`config.mk`:
```
export PLATFORM = ihp-sg13g2
export DESIGN_NAME = alu_arbiter_flat
export DESIGN_NICKNAME = d
export VERILOG_FILES = /design/src/rtl/alu_arbiter_if.sv /design/src/rtl/alu_arbiter.sv /design/src/flat_wrapper.sv
export SDC_FILE = /design/constraint.sdc
export NUM_CORES = 1
export LEC_CHECK = 0
export CELL_PAD_IN_SITES_DETAIL_PLACEMENT = 1
export CELL_PAD_IN_SITES_GLOBAL_PLACEMENT = 2
export CORE_MARGIN = 22
export CORE_UTILIZATION = 37
export CTS_BUF_LIST = sg13g2_buf_16
export DETAILED_ROUTE_END_ITERATION = 10
export DONT_BUFFER_PORTS = 1
export HOLD_SLACK_MARGIN = 0.1
export PLACE_DENSITY = 0.8
export SETUP_SLACK_MARGIN = 0.15
export SKIP_LAST_GASP = 1
export SYNTH_ARGS = -nofsm -noshare
export SYNTH_HDL_FRONTEND = slang
export SYNTH_SLANG_ARGS = --single-unit
```
`constraint.sdc`:
```
create_clock -name clk -period 1.4 [get_ports clk]
set_clock_uncertainty 0.2 [all_clocks]
set_input_delay 0.14 -clock clk [delete_from_list [all_inputs] [get_ports clk]]
set_output_delay 0.14 -clock clk [all_outputs]
set_load 0.02 [all_outputs]
```
`src/rtl/alu_arbiter_if.sv`:
```
// alu_arbiter_if: opcode package plus the requester/ALU/response bundle of the arbiter
package enum_pkg;
  typedef enum logic [2:0] {
    Add   = 3'd0,
    Sub   = 3'd1,
    And   = 3'd2,
    Or    = 3'd3,
    Xor   = 3'd4,
    Equal = 3'd5
  } Opcode;
endpackage

interface alu_arbiter_if #(
  parameter int NUM_REQ = 4
);
  localparam int ID_W = (NUM_REQ > 1) ? $clog2(NUM_REQ) : 1;
  logic [NUM_REQ-1:0] req_valid;
  logic [NUM_REQ-1:0] req_ready;
  logic [7:0]         req_a [NUM_REQ];
  logic [7:0]         req_b [NUM_REQ];
  enum_pkg::Opcode    req_op [NUM_REQ];
  logic [7:0]         alu_a;
  logic [7:0]         alu_b;
  enum_pkg::Opcode    alu_op;
  logic [7:0]         alu_out;
  logic               rsp_valid;
  logic               rsp_ready;
  logic [ID_W-1:0]    rsp_id;
  logic [7:0]         rsp_data;
  // environment side: requesters, external ALU and response consumer
  modport master (
    output req_valid, req_a, req_b, req_op, alu_out, rsp_ready,
    input  req_ready, alu_a, alu_b, alu_op, rsp_valid, rsp_id, rsp_data
  );
  // arbiter side
  modport slave (
    input  req_valid, req_a, req_b, req_op, alu_out, rsp_ready,
    output req_ready, alu_a, alu_b, alu_op, rsp_valid, rsp_id, rsp_data
  );
endinterface

```
`src/rtl/alu_arbiter.sv`:
```
// alu_arbiter: round-robin sharing of one external 8-bit ALU; ALU_ARB_OPCOUNT_EN adds op_count
module alu_arbiter #(
  parameter int NUM_REQ = 4
) (
  input  logic         clk,
  input  logic         rst,
`ifdef ALU_ARB_OPCOUNT_EN
  output logic [15:0]  op_count,
`endif
  alu_arbiter_if.slave bus
);
  import enum_pkg::*;
  localparam int ID_W = (NUM_REQ > 1) ? $clog2(NUM_REQ) : 1;
  typedef enum logic [1:0] {IDLE, EXEC, RESP} state_t;
  state_t             state_q, state_d;
  logic [ID_W-1:0]    rr_ptr_q, rr_ptr_d;
  logic [ID_W-1:0]    rsp_id_q, rsp_id_d;
  logic [7:0]         rsp_data_q, rsp_data_d;
  logic               rsp_valid_q, rsp_valid_d;
  logic [7:0]         alu_a_q, alu_a_d;
  logic [7:0]         alu_b_q, alu_b_d;
  Opcode              alu_op_q, alu_op_d;
  logic [ID_W-1:0]    win;
  logic [ID_W:0]      idx;
  logic [NUM_REQ-1:0] grant;
  logic               accept;
  assign accept        = (state_q == IDLE) && (|bus.req_valid) && !rst;
  assign bus.req_ready = grant;
  assign bus.alu_a     = alu_a_q;
  assign bus.alu_b     = alu_b_q;
  assign bus.alu_op    = alu_op_q;
  assign bus.rsp_valid = rsp_valid_q;
  assign bus.rsp_id    = rsp_id_q;
  assign bus.rsp_data  = rsp_data_q;
  // scan downward so the last hit is the first valid requester at or after rr_ptr
  always_comb begin
    win = '0;
    idx = '0;
    for (int i = NUM_REQ - 1; i >= 0; i--) begin
      idx = {1'b0, rr_ptr_q} + (ID_W+1)'(i);
      if (idx >= (ID_W+1)'(NUM_REQ)) idx = idx - (ID_W+1)'(NUM_REQ);
      if (bus.req_valid[idx[ID_W-1:0]]) win = idx[ID_W-1:0];
    end
  end
  // sequencer: accept -> execute -> hold response until consumed
  always_comb begin
    state_d     = state_q;
    rr_ptr_d    = rr_ptr_q;
    rsp_id_d    = rsp_id_q;
    rsp_data_d  = rsp_data_q;
    rsp_valid_d = rsp_valid_q;
    alu_a_d     = alu_a_q;
    alu_b_d     = alu_b_q;
    alu_op_d    = alu_op_q;
    grant       = '0;
    case (state_q)
      IDLE: if (accept) begin
        grant[win] = 1'b1;
        alu_a_d    = bus.req_a[win];
        alu_b_d    = bus.req_b[win];
        alu_op_d   = bus.req_op[win];
        rsp_id_d   = win;
        state_d    = EXEC;
      end
      EXEC: begin
        rsp_data_d  = bus.alu_out;
        rsp_valid_d = 1'b1;
        state_d     = RESP;
      end
      RESP: if (rsp_valid_q && bus.rsp_ready) begin
        rsp_valid_d = 1'b0;
        rr_ptr_d    = (rsp_id_q == ID_W'(NUM_REQ - 1)) ? '0 : rsp_id_q + 1'b1;
        state_d     = IDLE;
      end
      default: state_d = IDLE;
    endcase
  end
  // state and datapath registers; reset discards any in-flight op
  always_ff @(posedge clk or posedge rst) begin
    if (rst) begin
      state_q     <= IDLE;
      rr_ptr_q    <= '0;
      rsp_id_q    <= '0;
      rsp_data_q  <= 8'h00;
      rsp_valid_q <= 1'b0;
      alu_a_q     <= 8'h00;
      alu_b_q     <= 8'h00;
      alu_op_q    <= Add;
    end else begin
      state_q     <= state_d;
      rr_ptr_q    <= rr_ptr_d;
      rsp_id_q    <= rsp_id_d;
      rsp_data_q  <= rsp_data_d;
      rsp_valid_q <= rsp_valid_d;
      alu_a_q     <= alu_a_d;
      alu_b_q     <= alu_b_d;
      alu_op_q    <= alu_op_d;
    end
  end
`ifdef ALU_ARB_OPCOUNT_EN
  logic [15:0] op_count_q, op_count_d;
  assign op_count = op_count_q;
  // saturating count of accepted requests
  always_comb op_count_d = (accept && !(&op_count_q)) ? op_count_q + 16'd1 : op_count_q;
  // accept counter register
  always_ff @(posedge clk or posedge rst) begin
    if (rst) op_count_q <= 16'h0000;
    else op_count_q <= op_count_d;
  end
`endif
endmodule

```
`src/flat_wrapper.sv`:
```
// flat-port wrapper written by rule: the top's interface ports become plain ports
module alu_arbiter_flat import enum_pkg::*;
#(
  parameter int NUM_REQ = 4
)
  (clk, rst, bus_req_valid, bus_req_a, bus_req_b, bus_req_op, bus_alu_out, bus_rsp_ready, bus_req_ready, bus_alu_a, bus_alu_b, bus_alu_op, bus_rsp_valid, bus_rsp_id, bus_rsp_data);
  alu_arbiter_if #(.NUM_REQ(NUM_REQ)) bus_i ();
  input  logic clk;
  input  logic rst;
  input wire logic [$bits(bus_i.req_valid)-1:0] bus_req_valid;
  input wire logic [$bits(bus_i.req_a)-1:0] bus_req_a;
  input wire logic [$bits(bus_i.req_b)-1:0] bus_req_b;
  input wire logic [$bits(bus_i.req_op)-1:0] bus_req_op;
  input wire logic [$bits(bus_i.alu_out)-1:0] bus_alu_out;
  input wire logic [$bits(bus_i.rsp_ready)-1:0] bus_rsp_ready;
  output wire logic [$bits(bus_i.req_ready)-1:0] bus_req_ready;
  output wire logic [$bits(bus_i.alu_a)-1:0] bus_alu_a;
  output wire logic [$bits(bus_i.alu_b)-1:0] bus_alu_b;
  output wire logic [$bits(bus_i.alu_op)-1:0] bus_alu_op;
  output wire logic [$bits(bus_i.rsp_valid)-1:0] bus_rsp_valid;
  output wire logic [$bits(bus_i.rsp_id)-1:0] bus_rsp_id;
  output wire logic [$bits(bus_i.rsp_data)-1:0] bus_rsp_data;
  assign bus_i.req_valid = bus_req_valid;
  assign bus_i.req_a = {>>{bus_req_a}};
  assign bus_i.req_b = {>>{bus_req_b}};
  assign bus_i.req_op = {>>{bus_req_op}};
  assign bus_i.alu_out = bus_alu_out;
  assign bus_i.rsp_ready = bus_rsp_ready;
  assign bus_req_ready = bus_i.req_ready;
  assign bus_alu_a = bus_i.alu_a;
  assign bus_alu_b = bus_i.alu_b;
  assign bus_alu_op = bus_i.alu_op;
  assign bus_rsp_valid = bus_i.rsp_valid;
  assign bus_rsp_id = bus_i.rsp_id;
  assign bus_rsp_data = bus_i.rsp_data;
  alu_arbiter #(.NUM_REQ(NUM_REQ)) u_core (.clk(clk), .rst(rst), .bus(bus_i));
endmodule
```
==> flow_metrics.py, run 1 <==
metrics = {
    "floorplan": {
        "initial_core_util_pct": 37.70,
        "placementRows": 26,
        "die_area_mm2": 0.02066,
        "die_h_um": 143.8,
        "die_width_um": 143.8,
        "io_pins": 125,
        "core_area_mm2": 0.009765,
        "tap_cells": 0,
    },
    "routing": {
        "vias": 2516,
        "firstDrtPassIters": 4,
        "routed_wl_um": 15570,
        "ant_nets": 0,
        "drt_iter0_markers": 221,
        "drc_errors": 0,
        "wire_per_inst_um": 42.78,
        "avgViaCountPerCell": 6.912,
    },
    "cells_and_area": {
        "num_antenna_cells": 0,
        "nNetsFinal": 451,
        "stdcell_area_mm2": 0.006080,
        "fin_util_pct": 62.26,
        "area_delta_synth_final_pct": 65.16,
        "drive_gt1_share_pct": 19.51,
    },
    "global_route": {
        "grt_pass1_wl_um": 21510,
        "grt_use_metal4_pct": 1.232,
        "use_metal2_pct": 29.38,
        "grt_antenna_before_repair": 0,
        "gr-total-overflow": 0,
        "grt-busiest-layer": "Metal2",
        "use_metal3_pct": 12.72,
        "grtUsageTotal_pct": 10.25,
        "grt_pass1_vias": 2528,
        "grt_max_degree": 9,
    },
    "yosys": {
        "avgSynthCellArea_um2": 16.58,
        "synth_nets": 313,
        "synth_common_cells": "34 x dfrbpq_1, 28 x nor2_1, 23 x nand2_1",
        "ys.warnings.count": 1,
        "ys_seq_elements": 34,
        "synthCells": 222,
        "yosys.area.top_type": "dfrbpq_1",
        "synth_top_area_share_pct": 45.24,
        "ys_seq_area_share_pct": 45.24,
        "ys.flop_type": "dfrbpq_1",
        "yosys-top-cells-area": "dfrbpq_1 45%, a221oi_1 7.9%, or4_1 7.9%",
        "yosysMostFrequentCell": "dfrbpq_1",
        "synthDistinctLibCells": 26,
        "synthesis.area_mm2": 0.003681,
    },
    "outcome": {
        "status": "finished, violations left",
        "violations": "negative setup slack",
    },
    "worst_setup_path": {
        "rr_endpoint": "u_core.bus.alu_a[6]$_DFFE_PP0P_",
        "worstSetupEndpointType": "flop",
        "cp_cell_sequence": "nand2_2, a221oi_1, buf_1, nand2b_1, nor2_1, buf_2, buf_1, buf_2, a221oi_1",
        "crit_path_max_incr_delay_ps": 220,
        "worst-path-buf-inv": 4,
        "slowest_stage": "a221oi_1",
        "crit_path_max_fanout": 6,
        "crit_family": "compound AO/OA/AOI/OAI gates",
        "reg2reg_slack_ps": -150,
        "required_ps": 1210,
        "crit_type": "reg -> reg",
        "worstReg2RegStart": "u_core.rr_ptr_q[1]$_DFFE_PP0P_",
        "worstPathArrival_ps": 1360,
        "reg2regPathDepth": 9,
        "startpoint_type": "flop",
    },
    "timing": {
        "fmax_mhz": 644.1,
        "setup_ws_ps": -152.7,
        "slew_violations": 0,
        "period_share_pct": 110.9,
        "fin_crit_ps": 1553,
        "worst_pin_slew_ps": 261.8,
        "finalSetupViolations": 21,
        "final-hold-violation-count": 0,
        "drv_fanout": 0,
        "grt_setup_unrepaired": "true",
        "relSlewSlack_pct": 89.56,
    },
    "clock_tree": {
        "tritoncts": "done",
        "cts_sinks": 34,
        "cts_buffers": 9,
        "clock_latency_ps": 160,
        "cts_buffer_depth": 2,
        "cts.htree.levels": 3,
        "clk_transition_reported_paths_ps": 20,
        "cts_root_buf": "buf_16",
    },
    "worst_hold_path": {
        "hp-start": "rst",
        "min_path_cells": 3,
        "min_path_type": "in -> reg",
        "hold_end": "u_core.state_q[0]$_DFFE_PP0P_",
    },
    "place": {
        "dp_hpwl_um": 9128,
        "port_buffers": 0,
        "place_congestion": 0.5560,
        "placed_area_mm2": 0.003779,
    },
    "pwr": {
        "power_w": 0.005468,
        "leakagePower_nw": 254.5,
        "peakVddDrop_uv": 7744,
        "p_per_area_mw_per_mm2": 899.3,
    },
    "run": {
        "drv_cap": 0,
    },
}
==> power by group <==
| part | internal (W) | switching (W) | total, W |
|---|---|---|---|
| sequential | 0.00194 | 0.000489 | 0.00243 |
| combinational | 0.000853 | 0.000856 | 0.00171 |
| clock | 0.000945 | 0.000380 | 0.00133 |
==> cell usage in the layout (no fill, tap or decap) <==
cell           netlist  layout
a21o_1               2       2
a21oi_1             22      11
a21oi_2              2      13
a221oi_1            20      20
and2_2               0       1
buf_1                6      26
buf_16               0      10
buf_2                9      20
buf_4                1       5
buf_8                5      10
dfrbpq_1            34      32
dfrbpq_2             0       2
dlygate4sd3_1        0      86
inv_1                3       9
inv_4                1       1
mux2_1               8       8
nand2_1             23      22
nand2_2              0       1
nand2b_1             6       6
nand3b_1             1       1
nor2_1              28      23
nor2_2               0       5
nor2b_1              2       2
nor2b_2              1       1
nor3_2               1       1
nor4_2               1       1
o21ai_1             22      22
or2_1                1       1
or3_1                1       1
or4_1               20      20
xnor2_1              1       1
==> how the worst max path moves through the flow <==
| stage | slack (ps) | from | cells after the start | to |
|---|---|---|---|---|
| floorplan | 150 | u_core.rr_ptr_q[1]$_DFFE_PP0P_ | 5 | bus_req_ready[0] |
| global placement | 30 | u_core.rr_ptr_q[1]$_DFFE_PP0P_ | 6 | u_core.bus.alu_b[7]$_DFFE_PP0P_ |
| detailed placement | -30 | u_core.rr_ptr_q[1]$_DFFE_PP0P_ | 7 | u_core.bus.alu_a[0]$_DFFE_PP0P_ |
| CTS | 1 | u_core.rr_ptr_q[1]$_DFFE_PP0P_ | 6 | bus_req_ready[1] |
| global route | -210 | u_core.rr_ptr_q[1]$_DFFE_PP0P_ | 9 | u_core.bus.alu_a[6]$_DFFE_PP0P_ |
| finish | -150 | u_core.rr_ptr_q[1]$_DFFE_PP0P_ | 9 | u_core.bus.alu_a[6]$_DFFE_PP0P_ |
==> state kept, by name (all words and copies together), names as in the netlist <==
register              count
u_core.bus.alu_op         3
u_core.bus.rsp_valid      1
u_core.bus.alu_b          8
u_core.bus.rsp_data       8
u_core.bus.rsp_id         2
u_core.bus.alu_a          8
u_core.state_q            2
u_core.rr_ptr_q           2
==> per-stage QoR <==
step / cells / setup WS (ps) / TNS [ps] / hold WS, ps
floorplan: 222 / 153.1 / 0 / 48.34
global placement: 237 / 30.22 / 0 / 52.30
detailed placement: 237 / -33.88 / -251.2 / 56.77
CTS: 356 / 1.491 / 0 / 57.59
global route: 364 / -207.4 / -3269 / 111.2
finish: 364 / -152.7 / -1525 / 109.9
==> logic make-up after synthesis <==
logic type | count (synthesis) | synth area share [%]
compound gates | 68 | 20.21
xor+xnor | 1 | 0.3943
buf+inv | 25 | 7.738
flops | 34 | 45.24
mux | 8 | 3.943
simple gates | 86 | 22.47
==> final cells by class <==
type	count	area, um2
Clock inverter	6	32.66
Multi-Input combinational cell	163	1814
Timing Repair Buffer	148	2128
Fill cell	609	3685
Sequential cell	34	1669
Inverter	4	27.22
Clock buffer	9	408.2
==> worst register-to-register path, stage delays in order, from the launching register on <==
cell and delay, ps:
dfrbpq_2 210, nand2_2 70, a221oi_1 220, buf_1 120, nand2b_1 90, nor2_1 60, buf_2 90, buf_1 80
buf_2 90, a221oi_1 160
==> repair_timing <==
| item | in CTS | in global routing |
|---|---|---|
| pin swaps | 19 | 15 |
| endpoints found under the hold margin | 37 | 1 |
| setup buffers | 19 | 7 |
| setup endpoints to repair | 23 | 24 |
| hold buffers | 85 | 1 |
| gates resized for setup | 32 | 16 |
==> layer usage <==
| metal | share of wire, % | wire length [um] |
|---|---|---|
| Metal2 | 57 | 8849 |
| Metal3 | 36 | 5624 |
| Metal4 | 6.8 | 1061 |
| Metal5 | 0.24 | 37 |
No activity file was read; power rests on OpenSTA's default activity.
==> run 2: changes to the inputs <==
- BUFFER_PORTS_ARGS: not set -> -buffer_cell sg13g2_buf_4
- CORE_UTILIZATION: 37 -> 28
- DONT_BUFFER_PORTS: 1 -> not set
- PLACE_DENSITY: 0.8 -> 0.81
==> run 2 against run 1 <==
Effect of this change: the flow still finishes with violations (negative setup slack); clock power about the same; final area up 27%; wire length up 0.25%; utilization down 2.7 points; worst hold slack better by 1.8 ps; sequential cell count unchanged; non-clock buffer count up 98; setup slack better by 72 ps; largest cell class unchanged.
==> flow_metrics.py, run 2 (synthesis gave the netlist of run 1 again) <==
metrics = {
    "place": {
        "dp_hpwl_um": 10730,
        "port_buffers": 124,
        "pre_cts_slack_ps": -78.28,
        "place_congestion": 0.5487,
        "dp.cells": 364,
    },
    "routing": {
        "wire_per_inst_um": 33.79,
        "ant_nets": 0,
        "drt_iter0_markers": 138,
        "avgViaCountPerCell": 5.699,
        "firstDrtPassIters": 4,
        "drc_errors": 0,
        "routed_wl_um": 15610,
        "vias": 2633,
    },
    "clock_tree": {
        "tritoncts": "done",
        "clk_transition_reported_paths_ps": 20,
        "cts_root_buf": "buf_16",
        "cts_buffer_depth": 2,
        "cts.htree.levels": 3,
        "cts_sinks": 34,
        "cts_buffers": 9,
        "clock_latency_ps": 160,
    },
    "cells_and_area": {
        "layout_common_cells": "126 x buf_4, 66 x dlygate4sd3_1, 31 x dfrbpq_1",
        "num_antenna_cells": 0,
        "drive_gt1_share_pct": 41.77,
        "nNetsFinal": 549,
        "fillers": 792,
        "final_common_cell": "buf_4",
        "fin_cells": 462,
        "area_delta_synth_final_pct": 109.7,
    },
    "timing": {
        "finalSetupViolations": 3,
        "worst_pin_slew_ps": 265.6,
        "grt_setup_unrepaired": "true",
        "slew_violations": 0,
        "relSlewSlack_pct": 89.41,
        "final-hold-violation-count": 0,
        "setup_ws_ps": -80.72,
        "fmax_mhz": 675.3,
        "period_share_pct": 105.8,
        "fin_crit_ps": 1481,
        "drv_fanout": 0,
    },
    "floorplan": {
        "initial_core_util_pct": 28.42,
        "tap_cells": 0,
        "io_pins": 125,
        "die_width_um": 158.7,
        "die_area_mm2": 0.02517,
        "core_area_mm2": 0.01295,
        "placementRows": 30,
        "die_h_um": 158.7,
    },
    "worst_setup_path": {
        "required_ps": 1200,
        "crit_type": "reg -> reg",
        "crit_family": "simple AND/OR/NAND/NOR gates",
        "worst-path-buf-inv": 2,
        "crit_path_max_fanout": 6,
        "cp_cell_sequence": "nand2b_1, a21oi_2, or3_1, buf_2, buf_8, nand2_1, a221oi_1",
        "slowest_stage": "dfrbpq_2",
        "worstPathArrival_ps": 1280,
        "worstSetupEndpointType": "flop",
        "crit_path_max_incr_delay_ps": 190,
        "startpoint_type": "flop",
    },
    "outcome": {
        "status": "finished, violations left",
        "violations": "negative setup slack",
    },
    "pwr": {
        "p_per_area_mw_per_mm2": 800.5,
        "peakVddDrop_uv": 14640,
        "leakagePower_nw": 378.4,
    },
    "run": {
        "drv_cap": 0,
    },
    "global_route": {
        "grt_antenna_before_repair": 0,
        "grt_pass1_vias": 2916,
        "grtUsageTotal_pct": 8.262,
        "grt_pass1_wl_um": 22730,
        "grt_max_degree": 9,
        "gr-total-overflow": 0,
    },
    "worst_hold_path": {
        "min_path_type": "reg -> reg",
    },
}
[run 2: repair_timing]
| item | CTS | global route |
|---|---|---|
| endpoints found under the hold margin | 30 | 0 |
| resized for setup | 51 | 13 |
| setup buffers | 15 | 2 |
| hold buffers | 66 | 0 |
| pin swaps | 27 | 16 |
| gates cloned | 0 | 0 |
| endpoints found under the setup margin | 23 | 24 |
[run 2: metal layers]
metal   GRT usage, %  up-vias  routed length, um
Metal5             0        -                  0
Metal4        0.1254        0                343
Metal3         10.73       45               5710
Metal2         23.86     1266               9557
Metal1             -     1322                  -
[run 2: cell type report]
type	instances	area [um2]	share of cell area (%)
flip-flops and latches	34	1671	21.65
clock inverters	6	32.66	0.4231
repair buffers	246	3778	48.94
clock buffers	9	408.2	5.289
multi-input cells	163	1802	23.34
inverters	4	27.22	0.3526
[run 2: metrics by stage]
step           setup TNS (ps)  instance area [um2]  utilization (%)  power, W  hold slack [ps]
2_1_floorplan               0                 3689                -  0.003213            48.34
3_3_place_gp                0                 5639            43.53  0.004204            103.0
3_5_place_dp           -247.2                 5639            43.53  0.004235            102.9
4_1_cts                     0                 7617            58.80  0.006027            107.4
5_1_grt                -956.0                 7718            59.58  0.006436            125.3
6_report               -130.5                 7718            59.58  0.006178            111.7
[run 2: path summary, 6_finish.rpt]
check                                           startpoint                                  to  slack [ps]  cells past startpoint
setup / recovery            u_core.rr_ptr_q[1]$_DFFE_PP0P_     u_core.bus.alu_a[2]$_DFFE_PP0P_         -80                      7
hold / removal             u_core.bus.alu_a[6]$_DFFE_PP0P_     u_core.bus.alu_a[6]$_DFFE_PP0P_         110                      2
setup reg to reg            u_core.rr_ptr_q[1]$_DFFE_PP0P_     u_core.bus.alu_a[2]$_DFFE_PP0P_         -80                      7
hold reg to reg            u_core.bus.alu_a[6]$_DFFE_PP0P_     u_core.bus.alu_a[6]$_DFFE_PP0P_         110                      2
max in group asynchronous                              rst  u_core.bus.rsp_data[3]$_DFFE_PP0P_         550                      3
min in group asynchronous                              rst  u_core.bus.rsp_data[6]$_DFFE_PP0P_         120                      2
[run 2: power breakdown]
| group | internal (W) | switching [W] | total, W |
|---|---|---|---|
| combinational | 0.00150 | 0.00122 | 0.00272 |
| clock | 0.000945 | 0.000368 | 0.00131 |
| sequential | 0.00194 | 0.000198 | 0.00214 |
[run 2: tightest hold or removal path: stages (launching register included)]
cell and delay, ps:
dfrbpq_1 170, nor2_1 70, a221oi_1 40
==> run 3: changes to the inputs <==
- CORE_ASPECT_RATIO: not set -> 0.5
- CTS_CLUSTER_SIZE: not set -> 8
==> run 3 against run 2 <==
Effect of this change: the flow still finishes with violations (negative setup slack); wire length grew 18%; clock power about the same; via count increased by 15%; worst hold slack improved by 1.8 ps; critical path type unchanged; critical endpoint is now u_core.bus.alu_a[4]$_DFFE_PP0P_; largest cell class unchanged.
==> flow_metrics.py, run 3 (synthesis gave the netlist of run 1 again) <==
metrics = {
    "outcome": {
        "status": "finished, violations left",
        "violations": "negative setup slack",
    },
    "timing": {
        "final-hold-violation-count": 0,
        "finalSetupViolations": 23,
        "worst_pin_slew_ps": 258.1,
        "setup_ws_ps": -165.4,
        "fin_crit_ps": 1565,
        "grt_setup_unrepaired": "true",
        "drv_fanout": 0,
        "relSlewSlack_pct": 89.71,
        "period_share_pct": 111.8,
        "slew_violations": 0,
        "fmax_mhz": 638.8,
        "fin_setup_tns_ps": -1576,
    },
    "worst_setup_path": {
        "startpoint_type": "flop",
        "worstSetupEndpointType": "flop",
        "worstPathArrival_ps": 1370,
        "required_ps": 1200,
        "crit_type": "reg -> reg",
        "crit_path_max_fanout": 8,
    },
    "cells_and_area": {
        "stdcell_area_mm2": 0.007865,
        "drive_gt1_share_pct": 42.05,
        "ff_latch_area_mm2": 0.001673,
        "fillers": 802,
        "layout_common_cells": "123 x buf_4, 66 x dlygate4sd3_1, 34 x buf_1, 30 x dfrbpq_1",
        "nNetsFinal": 565,
        "final_common_cell": "buf_4",
        "num_antenna_cells": 0,
        "multiInputGateArea_mm2": 0.001811,
        "fin_cells": 478,
        "area_delta_synth_final_pct": 113.7,
    },
    "clock_tree": {
        "tritoncts": "done",
        "clk_transition_reported_paths_ps": 20,
        "cts_root_buf": "buf_16",
        "cts_buffer_depth": 2,
        "cts.htree.levels": 3,
        "cts_sinks": 34,
        "clock_latency_ps": 160,
        "cts_buffers": 9,
    },
    "routing": {
        "wire_per_inst_um": 38.53,
        "avgViaCountPerCell": 6.324,
        "firstDrtPassIters": 4,
        "metal3_length_um": 6835,
        "drc_errors": 0,
        "wl_metal4_um": 1455,
        "ant_nets": 0,
        "vias": 3023,
        "drt-metal2-wl_um": 10120,
        "routed_wl_um": 18420,
        "drt_iter0_markers": 223,
    },
    "place": {
        "placed_area_mm2": 0.005623,
        "place_congestion": 0.5364,
        "port_buffers": 124,
        "pre_cts_slack_ps": -80.48,
        "dp_hpwl_um": 10970,
        "dp.cells": 366,
    },
    "global_route": {
        "gr-total-overflow": 0,
        "grt_pass1_wl_um": 24300,
        "grt_max_degree": 9,
        "grt_antenna_before_repair": 0,
        "grtUsageTotal_pct": 8.522,
        "grt_pass1_vias": 3075,
    },
    "floorplan": {
        "core_area_mm2": 0.01284,
        "tap_cells": 0,
        "die_area_mm2": 0.02579,
        "initial_core_util_pct": 28.67,
        "placementRows": 21,
        "io_pins": 125,
        "die_h_um": 125.1,
        "die_width_um": 206.2,
    },
    "pwr": {
        "power_w": 0.006437,
        "peakVddDrop_uv": 7803,
        "p_per_area_mw_per_mm2": 818.4,
        "leakagePower_nw": 356.7,
    },
    "run": {
        "drv_cap": 0,
    },
    "worst_hold_path": {
        "min_path_type": "reg -> reg",
    },
}
==> run 3: changes by cell type in the layout (fill, tap and decap cells not counted), sizes merged <==
cell and change:
buf +16
==> run 3: area by class of cell <==
type,count,share of cell area (%)
Multi-Input combinational cell,163,23.02
Inverter,4,0.3460
Clock inverter,6,0.4152
Timing Repair Buffer,262,49.76
Sequential cell,34,21.27
Clock buffer,9,5.190
==> run 3: critical path, cell delays in order, from the launching register on <==
cell	delay, ps
dfrbpq_2	210
nand2_2	60
a221oi_1	220
buf_1	140
nand3b_1	120
buf_8	120
buf_2	100
a21oi_1	60
a221oi_1	180
==> run 3: what timing repair did <==
item | 4_1_cts | 5_1_grt
hold buffers | 66 | 0
resized for setup | 31 | 52
setup endpoints to repair | 24 | 25
hold endpoints to repair | 28 | 0
setup buffers | 19 | 12
pin swaps | 11 | 32
==> run 3: per-layer routing <==
layer   track usage [%]  vias up  share of wire, %
Metal5                0        -             0.038
Metal4           0.1215        2               7.9
Metal3            11.82      178                37
Metal2            23.57     1489                55
Metal1                -     1354                 -
==> run 3: path summary, 6_finish.rpt <==
kind,from,to,slack (ps),depth (start not counted)
worst max-delay path,u_core.rr_ptr_q[1]$_DFFE_PP0P_,u_core.bus.alu_a[4]$_DFFE_PP0P_,-170,8
worst min-delay path,u_core.bus.alu_op[0]$_DFFE_PP0P_,u_core.bus.alu_op[0]$_DFFE_PP0P_,110,2
worst max register to register,u_core.rr_ptr_q[1]$_DFFE_PP0P_,u_core.bus.alu_a[4]$_DFFE_PP0P_,-170,8
worst min register to register,u_core.bus.alu_op[0]$_DFFE_PP0P_,u_core.bus.alu_op[0]$_DFFE_PP0P_,110,2
max in group asynchronous,rst,u_core.bus.alu_b[7]$_DFFE_PP0P_,480,3
min in group asynchronous,rst,u_core.bus.rsp_id[1]$_DFFE_PP0P_,190,2
==> run 3: where the power goes <==
group	internal, W	switching [W]	total (W)
clock	0.000945	0.000391	0.00134
sequential	0.00194	0.000219	0.00216
combinational	0.00158	0.00136	0.00294
==> run 3: per-stage QoR <==
stage	hold slack, ps	util [%]
floorplan	48.34	-
global placement	105.5	43.79
detailed placement	101.5	43.79
CTS	113.3	57.96
global route	131.9	61.25
finish	113.4	61.25
